### src/rtl/ad7606_par_reader.sv
`default_nettype none
// ============================================================================
// Module   : ad7606_par_reader
// Purpose  : Conversion scheduler and parallel-readout controller for the
//            AD7606. Starts a conversion every SAMPLE_DIV cycles, drives the
//            CONVST/RESET/CS/RD pins, follows BUSY through a two-flop
//            synchronizer and emits the eight 16-bit channel words of each
//            frame as a valid-only sample stream.
// Ports    : sys_clk, rst (async, active-high)
//            enable, os_cfg[2:0], range_cfg        - control / configuration
//            adc_reset, adc_convst_a/b, adc_cs_n,
//            adc_rd_n, adc_os[2:0], adc_range      - AD7606 pins
//            adc_busy, adc_data[15:0]              - AD7606 status / data bus
//            smp_valid, smp_ch[2:0], smp_data[15:0],
//            smp_last                              - sample stream
//            overrun (sticky), busy_timeout (pulse) - status
// Option   : define ADC_TEST_PATTERN_EN to replace the captured bus value by
//            {channel, frame_cnt[12:0]}; pin timing is identical.
// Timing parameters must fit in 16 bits.
// Revision : 1.0 - initial release
// ============================================================================
module ad7606_par_reader #(
    parameter int SAMPLE_DIV   = 1000,
    parameter int RESET_CYCLES = 10,
    parameter int CONVST_LOW   = 4,
    parameter int RD_LOW       = 3,
    parameter int RD_HIGH      = 2,
    parameter int BUSY_TO      = 255
) (
    input  logic        sys_clk,
    input  logic        rst,
    input  logic        enable,
    input  logic [2:0]  os_cfg,
    input  logic        range_cfg,
    output logic        adc_reset,
    output logic        adc_convst_a,
    output logic        adc_convst_b,
    output logic        adc_cs_n,
    output logic        adc_rd_n,
    output logic [2:0]  adc_os,
    output logic        adc_range,
    input  logic        adc_busy,
    input  logic [15:0] adc_data,
    output logic        smp_valid,
    output logic [2:0]  smp_ch,
    output logic [15:0] smp_data,
    output logic        smp_last,
    output logic        overrun,
    output logic        busy_timeout
);

    localparam logic [15:0] c_TMR_LAST  = 16'(SAMPLE_DIV - 1);
    localparam logic [15:0] c_RST_LAST  = 16'(RESET_CYCLES - 1);
    localparam logic [15:0] c_CONV_LAST = 16'(CONVST_LOW - 1);
    localparam logic [15:0] c_BTO_LAST  = 16'(BUSY_TO - 1);
    localparam logic [15:0] c_RDL_LAST  = 16'(RD_LOW - 1);
    localparam logic [15:0] c_RDH_LAST  = 16'(RD_HIGH - 1);

    typedef enum logic [2:0] {
        ST_ARST = 3'd0,
        ST_IDLE = 3'd1,
        ST_CONV = 3'd2,
        ST_WBH  = 3'd3,
        ST_WBL  = 3'd4,
        ST_READ = 3'd5
    } state_t;

    // ------------------------------------------------------------------
    // Registered state
    // ------------------------------------------------------------------
    state_t      r_state;
    logic [15:0] r_tmr;
    logic [15:0] r_cnt;        // per-state cycle counter
    logic [2:0]  r_ch;         // channel currently being read
    logic        r_rd_low;     // READ sub-phase: 1 = RD low, 0 = RD high gap
    logic        r_words_done; // all eight words read, waiting to release CS
    logic        r_busy_s1;
    logic        r_busy_s2;
    logic        r_adc_reset;
    logic        r_convst;
    logic        r_cs_n;
    logic        r_rd_n;
    logic [2:0]  r_os;
    logic        r_range;
    logic        r_smp_valid;
    logic [2:0]  r_smp_ch;
    logic [15:0] r_smp_data;
    logic        r_smp_last;
    logic        r_overrun;
    logic        r_busy_to;
`ifdef ADC_TEST_PATTERN_EN
    logic [12:0] r_frame_cnt;
    logic [12:0] w_frame_cnt_nxt;
`endif

    // ------------------------------------------------------------------
    // Next-state values
    // ------------------------------------------------------------------
    state_t      w_state_nxt;
    logic [15:0] w_tmr_nxt;
    logic [15:0] w_cnt_nxt;
    logic [2:0]  w_ch_nxt;
    logic        w_rd_low_nxt;
    logic        w_words_done_nxt;
    logic        w_adc_reset_nxt;
    logic        w_convst_nxt;
    logic        w_cs_n_nxt;
    logic        w_rd_n_nxt;
    logic [2:0]  w_os_nxt;
    logic        w_range_nxt;
    logic        w_smp_valid_nxt;
    logic [2:0]  w_smp_ch_nxt;
    logic [15:0] w_smp_data_nxt;
    logic        w_smp_last_nxt;
    logic        w_overrun_nxt;
    logic        w_busy_to_nxt;
    logic        w_tick;
    logic [15:0] w_word;

    // The timer is forced to 0 while disabled, so a tick can only occur
    // with enable high.
    assign w_tick = enable && (r_tmr == c_TMR_LAST);

`ifdef ADC_TEST_PATTERN_EN
    assign w_word = {r_ch, r_frame_cnt};
`else
    assign w_word = adc_data;
`endif

    always_comb begin
        w_state_nxt      = r_state;
        w_tmr_nxt        = r_tmr;
        w_cnt_nxt        = r_cnt;
        w_ch_nxt         = r_ch;
        w_rd_low_nxt     = r_rd_low;
        w_words_done_nxt = r_words_done;
        w_adc_reset_nxt  = r_adc_reset;
        w_convst_nxt     = r_convst;
        w_cs_n_nxt       = r_cs_n;
        w_rd_n_nxt       = r_rd_n;
        w_os_nxt         = r_os;
        w_range_nxt      = r_range;
        w_smp_valid_nxt  = 1'b0;
        w_smp_ch_nxt     = r_smp_ch;
        w_smp_data_nxt   = r_smp_data;
        w_smp_last_nxt   = r_smp_last;
        w_overrun_nxt    = r_overrun;
        w_busy_to_nxt    = 1'b0;
`ifdef ADC_TEST_PATTERN_EN
        w_frame_cnt_nxt  = r_frame_cnt;
`endif

        // Sample timer
        if (!enable || w_tick) begin
            w_tmr_nxt = 16'd0;
        end else begin
            w_tmr_nxt = r_tmr + 16'd1;
        end

        // A tick is only consumed in IDLE; anywhere else it is lost.
        if (w_tick && (r_state != ST_IDLE)) begin
            w_overrun_nxt = 1'b1;
        end

        case (r_state)
            ST_ARST: begin
                if (r_cnt == c_RST_LAST) begin
                    w_state_nxt     = ST_IDLE;
                    w_adc_reset_nxt = 1'b0;
                    w_cnt_nxt       = 16'd0;
                end else begin
                    w_cnt_nxt = r_cnt + 16'd1;
                end
            end

            ST_IDLE: begin
                w_os_nxt    = os_cfg;
                w_range_nxt = range_cfg;
                if (w_tick) begin
                    w_state_nxt  = ST_CONV;
                    w_convst_nxt = 1'b0;
                    w_cnt_nxt    = 16'd0;
                end
            end

            ST_CONV: begin
                if (r_cnt == c_CONV_LAST) begin
                    w_state_nxt  = ST_WBH;
                    w_convst_nxt = 1'b1;
                    w_cnt_nxt    = 16'd0;
                end else begin
                    w_cnt_nxt = r_cnt + 16'd1;
                end
            end

            ST_WBH: begin
                if (r_busy_s2) begin
                    w_state_nxt = ST_WBL;
                    w_cnt_nxt   = 16'd0;
                end else if (r_cnt == c_BTO_LAST) begin
                    w_state_nxt   = ST_IDLE;
                    w_busy_to_nxt = 1'b1;
                    w_cnt_nxt     = 16'd0;
                end else begin
                    w_cnt_nxt = r_cnt + 16'd1;
                end
            end

            ST_WBL: begin
                if (!r_busy_s2) begin
                    // CS falls now; presetting the gap counter to its last
                    // value makes the CS-to-RD setup exactly one cycle.
                    w_state_nxt      = ST_READ;
                    w_cs_n_nxt       = 1'b0;
                    w_ch_nxt         = 3'd0;
                    w_rd_low_nxt     = 1'b0;
                    w_words_done_nxt = 1'b0;
                    w_cnt_nxt        = c_RDH_LAST;
                end
            end

            ST_READ: begin
                if (r_rd_low) begin
                    if (r_cnt == c_RDL_LAST) begin
                        // Last RD-low cycle: capture and release RD.
                        w_rd_n_nxt      = 1'b1;
                        w_rd_low_nxt    = 1'b0;
                        w_smp_valid_nxt = 1'b1;
                        w_smp_ch_nxt    = r_ch;
                        w_smp_data_nxt  = w_word;
                        w_smp_last_nxt  = (r_ch == 3'd7);
                        if (r_ch == 3'd7) begin
                            // One-cycle RD-high hold before CS rises.
                            w_words_done_nxt = 1'b1;
                            w_cnt_nxt        = c_RDH_LAST;
                        end else begin
                            w_ch_nxt  = r_ch + 3'd1;
                            w_cnt_nxt = 16'd0;
                        end
                    end else begin
                        w_cnt_nxt = r_cnt + 16'd1;
                    end
                end else begin
                    if (r_cnt == c_RDH_LAST) begin
                        if (r_words_done) begin
                            w_state_nxt = ST_IDLE;
                            w_cs_n_nxt  = 1'b1;
                            w_cnt_nxt   = 16'd0;
`ifdef ADC_TEST_PATTERN_EN
                            w_frame_cnt_nxt = r_frame_cnt + 13'd1;
`endif
                        end else begin
                            w_rd_n_nxt   = 1'b0;
                            w_rd_low_nxt = 1'b1;
                            w_cnt_nxt    = 16'd0;
                        end
                    end else begin
                        w_cnt_nxt = r_cnt + 16'd1;
                    end
                end
            end

            default: begin
                w_state_nxt = ST_IDLE;
                w_cnt_nxt   = 16'd0;
            end
        endcase
    end

    always_ff @(posedge sys_clk or posedge rst) begin
        if (rst) begin
            r_state      <= ST_ARST;
            r_tmr        <= 16'd0;
            r_cnt        <= 16'd0;
            r_ch         <= 3'd0;
            r_rd_low     <= 1'b0;
            r_words_done <= 1'b0;
            r_busy_s1    <= 1'b0;
            r_busy_s2    <= 1'b0;
            r_adc_reset  <= 1'b1;
            r_convst     <= 1'b1;
            r_cs_n       <= 1'b1;
            r_rd_n       <= 1'b1;
            r_os         <= 3'd0;
            r_range      <= 1'b0;
            r_smp_valid  <= 1'b0;
            r_smp_ch     <= 3'd0;
            r_smp_data   <= 16'd0;
            r_smp_last   <= 1'b0;
            r_overrun    <= 1'b0;
            r_busy_to    <= 1'b0;
`ifdef ADC_TEST_PATTERN_EN
            r_frame_cnt  <= 13'd0;
`endif
        end else begin
            r_busy_s1    <= adc_busy;
            r_busy_s2    <= r_busy_s1;
            r_state      <= w_state_nxt;
            r_tmr        <= w_tmr_nxt;
            r_cnt        <= w_cnt_nxt;
            r_ch         <= w_ch_nxt;
            r_rd_low     <= w_rd_low_nxt;
            r_words_done <= w_words_done_nxt;
            r_adc_reset  <= w_adc_reset_nxt;
            r_convst     <= w_convst_nxt;
            r_cs_n       <= w_cs_n_nxt;
            r_rd_n       <= w_rd_n_nxt;
            r_os         <= w_os_nxt;
            r_range      <= w_range_nxt;
            r_smp_valid  <= w_smp_valid_nxt;
            r_smp_ch     <= w_smp_ch_nxt;
            r_smp_data   <= w_smp_data_nxt;
            r_smp_last   <= w_smp_last_nxt;
            r_overrun    <= w_overrun_nxt;
            r_busy_to    <= w_busy_to_nxt;
`ifdef ADC_TEST_PATTERN_EN
            r_frame_cnt  <= w_frame_cnt_nxt;
`endif
        end
    end

    assign adc_reset    = r_adc_reset;
    assign adc_convst_a = r_convst;
    assign adc_convst_b = r_convst;
    assign adc_cs_n     = r_cs_n;
    assign adc_rd_n     = r_rd_n;
    assign adc_os       = r_os;
    assign adc_range    = r_range;
    assign smp_valid    = r_smp_valid;
    assign smp_ch       = r_smp_ch;
    assign smp_data     = r_smp_data;
    assign smp_last     = r_smp_last;
    assign overrun      = r_overrun;
    assign busy_timeout = r_busy_to;

endmodule
`default_nettype wire

### config.mk
export PLATFORM = asap7
export DESIGN_NAME = ad7606_par_reader
export DESIGN_NICKNAME = d
export VERILOG_FILES = /design/src/rtl/ad7606_par_reader.sv
export SDC_FILE = /design/constraint.sdc
export NUM_CORES = 1
export LEC_CHECK = 0
export ABC_AREA = 1
export BUFFER_PORTS_ARGS = -buffer_cell BUFx2_ASAP7_75t_R
export CAP_MARGIN = 20
export CORE_UTILIZATION = 45
export CORNER = WC
export CTS_CLUSTER_DIAMETER = 5
export DETAILED_ROUTE_END_ITERATION = 10
export HOLD_SLACK_MARGIN = 3.0
export PLACE_DENSITY = 0.72
export SLEW_MARGIN = 20
export SYNTH_ARGS = -nofsm -noshare
export SYNTH_HDL_FRONTEND = slang
export SYNTH_SLANG_ARGS = --single-unit
export TNS_END_PERCENT = 30
### constraint.sdc
# times in ps, capacitances in fF
create_clock -name sys_clk -period 940 [get_ports sys_clk]
set_input_delay 94 -clock sys_clk [delete_from_list [all_inputs] [get_ports sys_clk]]
set_output_delay 94 -clock sys_clk [all_outputs]
set_load 10 [all_outputs]
==> results of run 1 <==
==> what timing repair did <==
action | in CTS | in global routing
hold endpoints to repair | 1 | 0
endpoints found under the setup margin | 0 | 0
hold buffers | 1 | 0
resized for setup | 0 | 0
==> stage by stage <==
step	power [mW]	instance area (um^2)	std cells	hold slack (ps)	utilization, %
3_3_place_gp	0.0509	70.1	649	68.5	53.3
6_report	0.0983	72.2	667	27.6	54.9
3_5_place_dp	0.0509	70.4	651	68.4	53.5
2_1_floorplan	0.0488	64.6	520	67.2	-
4_1_cts	0.0992	72.2	667	24.7	54.9
5_1_grt	0.102	72.2	667	19.5	54.9
==> critical path, stage by stage (launching register included) <==
cell and delay, ps:
DFFASRHQNx1 125, NAND2x2 40, NOR2x2 28, NAND2x2 51, NOR3x1 62, BUFx6f 47
NAND2x2 69, INVx2 36, NAND2x1 33, OA21x2 39
==> synthesized netlist by cell type (5+ instances only) <==
library cell and instances:
BUFx2 7, DFFASRHQNx1 73, AO21x1 33, AOI21x1 10, AND2x2 11, NAND2x2 7
XOR2x2 15, AND3x1 44, NAND2x1 49, OA21x2 7, NOR2x2 5, OAI21x1 36
INVx1 76, NOR2x1 46
==> registers in the layout, summed over array words and instances (netlist names), 3 cells and up <==
register and flops:
r_cnt 16, r_tmr 16, smp_data 16, adc_os 3, r_ch 3, r_state 3
smp_ch 3
==> kinds of logic (layout without fill, tap and decap cells) <==
logic type	after synthesis	in the layout	share of synthesized area [%]
AND/OR/NAND/NOR	178	178	27.8
buffers and inverters	91	154	7.52
AO/OA/AOI/OAI	89	89	15.5
flip-flops	73	73	45.0
XOR/XNOR	16	16	4.17
other	1	73	0.0711
==> power groups by stage <==
stage	clock network (mW)	logic, mW	registers [mW]
after floorplan	0	0.00584	0.0429
after global placement	0	0.00794	0.0429
after detailed placement	0	0.00795	0.0429
after CTS	0.0495	0.00803	0.0417
after global routing	0.0519	0.00859	0.0417
final	0.0485	0.00805	0.0417
==> final timing paths <==
kind	end	slack, ps	cells past startpoint	from
setup / recovery	smp_ch[0]	376	9	r_cnt[8]
hold / removal	r_busy_s1	28	2	adc_busy
setup reg to reg	smp_ch[0]	376	9	r_cnt[8]
hold reg to reg	r_busy_s2	68	1	r_busy_s1
max in group asynchronous	adc_rd_n	674	3	rst
min in group asynchronous	adc_os[2]	38	2	rst
==> metal layers <==
| layer | track usage, % | vias to the layer above |
|---|---|---|
| M5 | 2.28 | 0 |
| M1 | - | 1598 |
| M2 | 15.7 | 2214 |
| M6 | 0 | 0 |
| M7 | 0 | - |
| M4 | 2.18 | 29 |
| M3 | 13.3 | 151 |
==> cell type report <==
cell class              instances  area share [%]
repair buffers                 59            6.14
inverters                      80            4.97
clock inverters                 1           0.121
multi-input cells             283            40.4
well taps                      84            3.39
tie cells                      73            4.42
clock buffers                  14            2.28
flip-flops and latches         73            38.3
==> flow_summary.json, run 1 <==
{
  "status": "finished clean",
  "postSynthAreaPerCell_um2": 0.137,
  "place_hpwl_um": 774,
  "yosysTopAreaCell": "DFFASRHQNx1",
  "grt_pass1_vias": 3856,
  "drt_wl_total_um": 1010,
  "yosysSeqAreaShare_pct": 45.0,
  "grt_pass1_wl_um": 1720,
  "die_area_um2": 187,
  "multi_input_area_um2": 29.1,
  "first_pass_iters": 2,
  "clock-sinks": 73,
  "gp_congestion": 0.530,
  "drt-initial-drc-count": 92,
  "die_h_um": 13.7,
  "rsz0062_at_grt": "false",
  "synth_top_area_share_pct": 45.0,
  "hold_viol": 0,
  "internal-power_mw": 0.0686,
  "h-tree-depth": 3,
  "cp_max_fo": 23,
  "switchingPower_mw": 0.0289,
  "worst_pin_slew_ps": 182,
  "required_ps": 1002,
  "dr.max_layer_used": "M5",
  "clock_skew_ps": 6.26,
  "drv_cap": 0,
  "fin_ws_ps": 376,
  "drive_above_1_share_pct": 22.1,
  "fmax_mhz": 1770,
  "via_count": 3992,
  "clockBufferDepth": 2,
  "sw_frac_of_total_pct": 29.4,
  "cts.clk_slew.worst_paths_ps": 32,
  "fin_crit_sh_pct": 60.0,
  "ys_top_cells_by_area": "DFFASRHQNx1, NAND2x1, OAI21x1, NOR2x1, AND3x1",
  "place_ws_ps": 380,
  "setup_tns_ps": 0,
  "synth_cells": 448,
  "final_antenna_net_count": 0,
  "diodes": 0,
  "drc": 0,
  "arrival_ps": 627,
  "period_minus_slack_ps": 564,
  "critPathLaunchType": "flip-flop",
  "root_buffer": "BUFx4",
  "wl_m2_um": 417,
  "async_flop_share_pct": 100,
  "path_class": "reg -> reg",
  "grt_max_degree": 39,
  "ios": 56,
  "cts_tree": "built",
  "start_util_pct": 46.7,
  "slew_headroom_pct": 43.3,
  "drv_slew": 0,
  "hold_path.class": "in -> reg",
  "leakage_nw": 795,
  "grt_overflow_total": 0,
  "regArea_um2": 27.7,
  "cts_setup_buffers": 0,
  "clock_power_share_pct": 49.3,
  "final_common_cell": "INVx1",
  "synth_area_um2": 61.5,
  "cts_buffers": 9,
  "grt_use_total_pct": 6.83,
  "end_kind": "flip-flop",
  "setup_violations": 0,
  "pwr-share-seq_pct": 42.5,
  "syn_to_final_growth_pct": 17.5,
  "yosysWarnings": 1,
  "rows": 42,
  "wl_m3_um": 502,
  "nets": 603,
  "wl_m4_um": 67,
  "ir_drop_uv": 559,
  "final_cell_mix": "INVx1, DFFASRHQNx1, TIEHIx1",
  "p_comb_share_pct": 8.2,
  "vias_per_cell": 5.99,
  "fill_cells": 683,
  "core_um2": 132,
  "yosysUniqueCellTypes": 31,
  "synth_ff_type": "DFFASRHQNx1",
  "wl_per_cell_um": 1.52,
  "clk_latency_ps": 91,
  "power_density_nw_per_um2": 1360,
  "portBuffers": 55,
  "synth-seq-cells": 73,
  "die_w_um": 13.7
}
(Power assumes the default switching activity.)
==> inputs of run 2 (changes only) <==
Clock period 940 ps to 592 ps, I/O delays scaled along.
==> flow_summary.json, run 2 (synthesis gave the netlist of run 1 again) <==
{
  "status": "finished clean",
  "rows": 42,
  "place_hpwl_um": 798,
  "hold_path.class": "in -> async",
  "drv_cap": 0,
  "required_ps": 648,
  "ios": 56,
  "arrival_ps": 559,
  "rsz0062_at_grt": "false",
  "end_kind": "flip-flop",
  "grt_overflow_total": 0,
  "drv_slew": 0,
  "rrSetupSlack_ps": 89,
  "cp_max_fo": 15,
  "cts_resized": 0,
  "wl_per_cell_um": 1.55,
  "final_common_cell": "INVx1",
  "wl_m2_um": 418,
  "fin_crit_sh_pct": 85.0,
  "clock_power_share_pct": 48.4,
  "ir_drop_uv": 768,
  "drt_wl_total_um": 1040,
  "core_um2": 132,
  "diodes": 0,
  "fmax_mhz": 1990,
  "drive_above_1_share_pct": 22.7,
  "die_area_um2": 187,
  "power_density_nw_per_um2": 2110,
  "clock-sinks": 73,
  "start_util_pct": 46.7,
  "top_usage_layer": "M2",
  "reg2reg_depth": 6,
  "leakage_nw": 790,
  "first_pass_iters": 4,
  "pwr-share-seq_pct": 43.3,
  "critPathLaunchType": "flip-flop",
  "worst_pin_slew_ps": 206,
  "final_antenna_net_count": 0,
  "root_buffer": "BUFx4",
  "drt-initial-drc-count": 90,
  "hold_viol": 0,
  "cts_tree": "built",
  "clock_skew_ps": 6.13,
  "cts.clk_slew.worst_paths_ps": 35,
  "setup_tns_ps": 0,
  "r2r_start": "r_state[0]",
  "p_total_mw": 0.153,
  "grt_pass1_vias": 3790,
  "path_class": "reg -> reg",
  "slew_headroom_pct": 35.7,
  "grt_max_degree": 43,
  "portBuffers": 55,
  "cts_buffers": 9,
  "syn_to_final_growth_pct": 17.5,
  "grtUsagem4_pct": 1.56,
  "sw_frac_of_total_pct": 31.5,
  "gp_congestion": 0.544,
  "internal-power_mw": 0.104,
  "final_cell_mix": "INVx1, DFFASRHQNx1, TIEHIx1",
  "vias_per_cell": 6.04,
  "via_count": 4052,
  "die_h_um": 13.7,
  "grt_use_total_pct": 7.03,
  "wl_m4_um": 68,
  "final_util_pct": 54.9,
  "clk_latency_ps": 91,
  "m3_usage_pct": 13.7,
  "setup_violations": 0,
  "p_comb_share_pct": 8.3,
  "grt_pass1_wl_um": 1740,
  "worstReg2RegEnd": "r_cnt[14]",
  "clockBufferDepth": 2,
  "h-tree-depth": 3,
  "drc": 0,
  "period_minus_slack_ps": 503,
  "die_w_um": 13.7,
  "switchingPower_mw": 0.0481,
  "use_m2_pct": 16.4,
  "nets": 606,
  "wl_m3_um": 517
}
run 2: changes by cell type in the layout (fill, tap and decap cells not counted):
cell | previous run | this run
BUFx6f | 1 | 0
INVx3 | 1 | 4
BUFx10 | 2 | 1
BUFx4f | 1 | 0
BUFx2 | 58 | 62
run 2: power groups by stage:
stage	clock (mW)	combinational [mW]	sequential (mW)
2_1_floorplan	0	0.00894	0.0681
3_3_place_gp	0	0.0124	0.0681
6_report	0.0739	0.0127	0.0662
3_5_place_dp	0	0.0125	0.0681
4_1_cts	0.0757	0.0127	0.0661
5_1_grt	0.0796	0.0136	0.0661
run 2: timing repair:
action | CTS | global route
setup buffers | 0 | 0
hold buffers | 2 | 0
endpoints found under the hold margin | 1 | 0
run 2: worst max path at each step:
stage / start / cells past startpoint / endpoint
2_1_floorplan: rst / 1 / adc_convst_a
3_3_place_gp: r_cnt[8] / 8 / r_ch[0]
3_5_place_dp: r_cnt[8] / 8 / r_ch[0]
5_1_grt: r_cnt[8] / 8 / r_ch[0]
6_report: r_state[0] / 6 / r_cnt[14]
4_1_cts: r_state[0] / 6 / r_cnt[14]
run 2: metal layers:
metal | share of wire (%) | vias to the layer above
M2 | 40 | 2231
M1 | - | 1605
M7 | 0 | -
M5 | 3.3 | 0
M3 | 50 | 184
M4 | 6.5 | 32
M6 | 0 | 0
run 2: worst max-delay path: stages (launching register included):
cell	delay, ps
DFFASRHQNx1	137
INVx2	38
AND3x2	89
INVx1	52
AOI21x1	46
NOR2x2	70
OAI21x1	33
run 2: layout make-up:
type | instances | area, um^2
repair buffers | 62 | 4.53
clock buffers | 12 | 1.37
inverters | 80 | 3.59
multi-input cells | 283 | 29.1
flip-flops and latches | 73 | 27.7
tie cells | 73 | 3.19
well taps | 84 | 2.45
fillers | 700 | 59.4
clock inverters | 4 | 0.306
run 2: per-stage QoR:
stage	area, um^2	cells	hold WS (ps)	setup WS, ps
after detailed placement	70.4	653	67.2	94.4
after CTS	72.3	671	8.34	89.4
after floorplan	64.6	520	40.3	78.2
final	72.3	671	10.5	89.1
after global placement	70.4	653	66.4	102
after global routing	72.3	671	3.13	69.9
==> inputs of run 3 (changes only) <==
Settings changed: ABC_AREA 1 to 0.
Clock period 592 ps to 465 ps, I/O delays scaled along.
==> flow_summary.json, run 3 <==
{
  "hold_path_depth": 3,
  "place_hpwl_um": 737,
  "yosys.cell_count.top_type": "DFFASRHQNx1",
  "fin_crit_sh_pct": 103,
  "nets": 598,
  "die_w_um": 12.9,
  "grt_pass1_vias": 3754,
  "rows": 40,
  "clock_skew_ps": 6.17,
  "rrSetupSlack_ps": -12,
  "hp-start": "range_cfg",
  "drt_wl_total_um": 976,
  "required_ps": 526,
  "postSynthAreaPerCell_um2": 0.145,
  "grt_pass1_wl_um": 1660,
  "synth-seq-cells": 73,
  "drc": 0,
  "syn_to_final_growth_pct": 30.2,
  "via_count": 3933,
  "final_cell_mix": "BUFx2, DFFASRHQNx1, TIEHIx1",
  "yosysTopAreaCell": "DFFASRHQNx1",
  "final_common_cell": "BUFx2",
  "critPathLaunchType": "flip-flop",
  "yosysSeqAreaShare_pct": 51.5,
  "async_flop_share_pct": 100,
  "synth_ff_type": "DFFASRHQNx1",
  "cp_max_fo": 2,
  "ios": 56,
  "vias_per_cell": 5.98,
  "leakage_nw": 856,
  "core_um2": 117,
  "cts.clk_slew.worst_paths_ps": 33,
  "drive_above_1_share_pct": 42.6,
  "die_area_um2": 167,
  "grt_use_total_pct": 7.55,
  "h-tree-depth": 3,
  "root_buffer": "BUFx4",
  "start_util_pct": 45.9,
  "fin_ws_ps": -12.4,
  "final_antenna_net_count": 0,
  "status": "finished with violations",
  "worst_pin_slew_ps": 184,
  "slew_headroom_pct": 42.5,
  "clockBufferDepth": 2,
  "r2r_start": "r_tmr[3]",
  "ir_drop_uv": 1850,
  "diodes": 0,
  "synth_top_area_share_pct": 51.5,
  "wl_per_cell_um": 1.48,
  "gp_congestion": 0.562,
  "cts_buffers": 9,
  "clk_latency_ps": 89,
  "period_minus_slack_ps": 477,
  "portBuffers": 55,
  "drt-initial-drc-count": 53,
  "hold_path_end": "adc_range",
  "hold_path.class": "in -> reg",
  "synth_area_um2": 53.8,
  "rsz0062_at_grt": "true",
  "setup_violations": 2,
  "synth_cells": 372,
  "hold_viol": 0,
  "end_kind": "flip-flop",
  "worstReg2RegEnd": "r_tmr[15]",
  "fmax_mhz": 2090,
  "yosysUniqueCellTypes": 30,
  "hold_ws_ps": 9.46,
  "synth_top_cells_by_count": "DFFASRHQNx1, INVx1, AND3x1",
  "final_util_pct": 59.7,
  "cts_tree": "built",
  "violations": "setup timing",
  "first_pass_iters": 3,
  "yosysWarnings": 1,
  "grt_overflow_total": 0,
  "arrival_ps": 538,
  "path_class": "reg -> reg",
  "reg2reg_depth": 6,
  "p_total_mw": 0.199,
  "clock-sinks": 73,
  "grt_max_degree": 40,
  "ys_top_cells_by_area": "DFFASRHQNx1, AND3x1, OA21x2, NAND2x1, INVx1",
  "die_h_um": 12.9,
  "drv_slew": 0,
  "power_density_nw_per_um2": 2840,
  "drv_cap": 0
}
run 3: changes by cell type after synthesis, moves of 6 or more:
cell,change
OAI21x1,-29
NAND2x2,-7
AND4x1,+10
XNOR2x2,+6
XOR2x2,-12
OR3x1,+12
AO21x1,-17
OR2x2,+28
OA21x2,+22
NOR2x1,-39
NAND2x1,-20
AND3x1,-7
INVx1,-20
run 3: layout make-up:
class	count	area, um^2
Timing Repair Buffer	130	9.71
Clock inverter	1	0.0875
Tie cell	73	3.19
Sequential cell	73	27.7
Inverter	56	2.52
Clock buffer	14	1.65
Tap cell	80	2.33
Fill cell	617	47.2
Multi-Input combinational cell	231	22.9
run 3: how the worst max path moves through the flow:
stage	from	end	slack [ps]	cells after the start
after floorplan	r_tmr[0]	r_tmr[15]	-62	6
after global placement	r_tmr[4]	r_tmr[15]	-16	6
after detailed placement	r_tmr[3]	r_tmr[15]	-20	6
after CTS	r_tmr[0]	r_tmr[15]	-14	6
after global routing	r_tmr[3]	r_tmr[15]	-19	6
final	r_tmr[3]	r_tmr[15]	-12	6
run 3: kinds of logic after synthesis:
group,share of synthesized area (%)
compound gates,11.6
xor+xnor,2.98
buf+inv,6.07
flops,51.5
other cells,0.0813
simple gates,27.8
run 3: worst max-delay path, cell delays in order, from the launching register on:
cell         delay [ps]
DFFASRHQNx1          96
OR5x2                90
OR5x2                77
OR3x1                52
OR3x1                54
XOR2x2               54
AND2x4               26
run 3: power breakdown:
part           internal, mW  total (mW)  leakage, nW  switching [mW]
registers            0.0854      0.0859          142        0.000394
logic               0.00554      0.0151          684         0.00886
clock network        0.0510      0.0981         29.9          0.0471
run 3: timing repair:
| action | CTS | global route |
|---|---|---|
| cloned | 0 | 0 |
| pin swaps | 8 | 9 |
| hold endpoints to repair | 51 | 1 |
| hold buffers | 20 | 1 |
| endpoints found under the setup margin | 9 | 19 |
| resized for setup | 2 | 5 |
| setup buffers | 0 | 8 |
run 3: routing by layer:
| layer | vias up | global-route usage [%] | routed length, um |
|---|---|---|---|
| M5 | 0 | 1.69 | 18 |
| M7 | - | 0 | 0 |
| M2 | 2175 | 17.8 | 388 |
| M6 | 0 | 0 | 0 |
| M1 | 1551 | - | - |
| M3 | 180 | 15.0 | 475 |
| M4 | 27 | 2.72 | 94 |
run 3: metrics by stage:
| stage | cell area [um^2] | TNS [ps] | setup slack, ps | cells |
|---|---|---|---|---|
| 2_1_floorplan | 57.0 | -369 | -61.9 | 444 |
| 3_3_place_gp | 66.1 | -27.8 | -15.6 | 614 |
| 3_5_place_dp | 66.1 | -47.6 | -19.9 | 614 |
| 4_1_cts | 69.3 | -24.9 | -13.9 | 649 |
| 5_1_grt | 70.0 | -34.8 | -19.0 | 658 |
| 6_report | 70.0 | -18.0 | -12.4 | 658 |
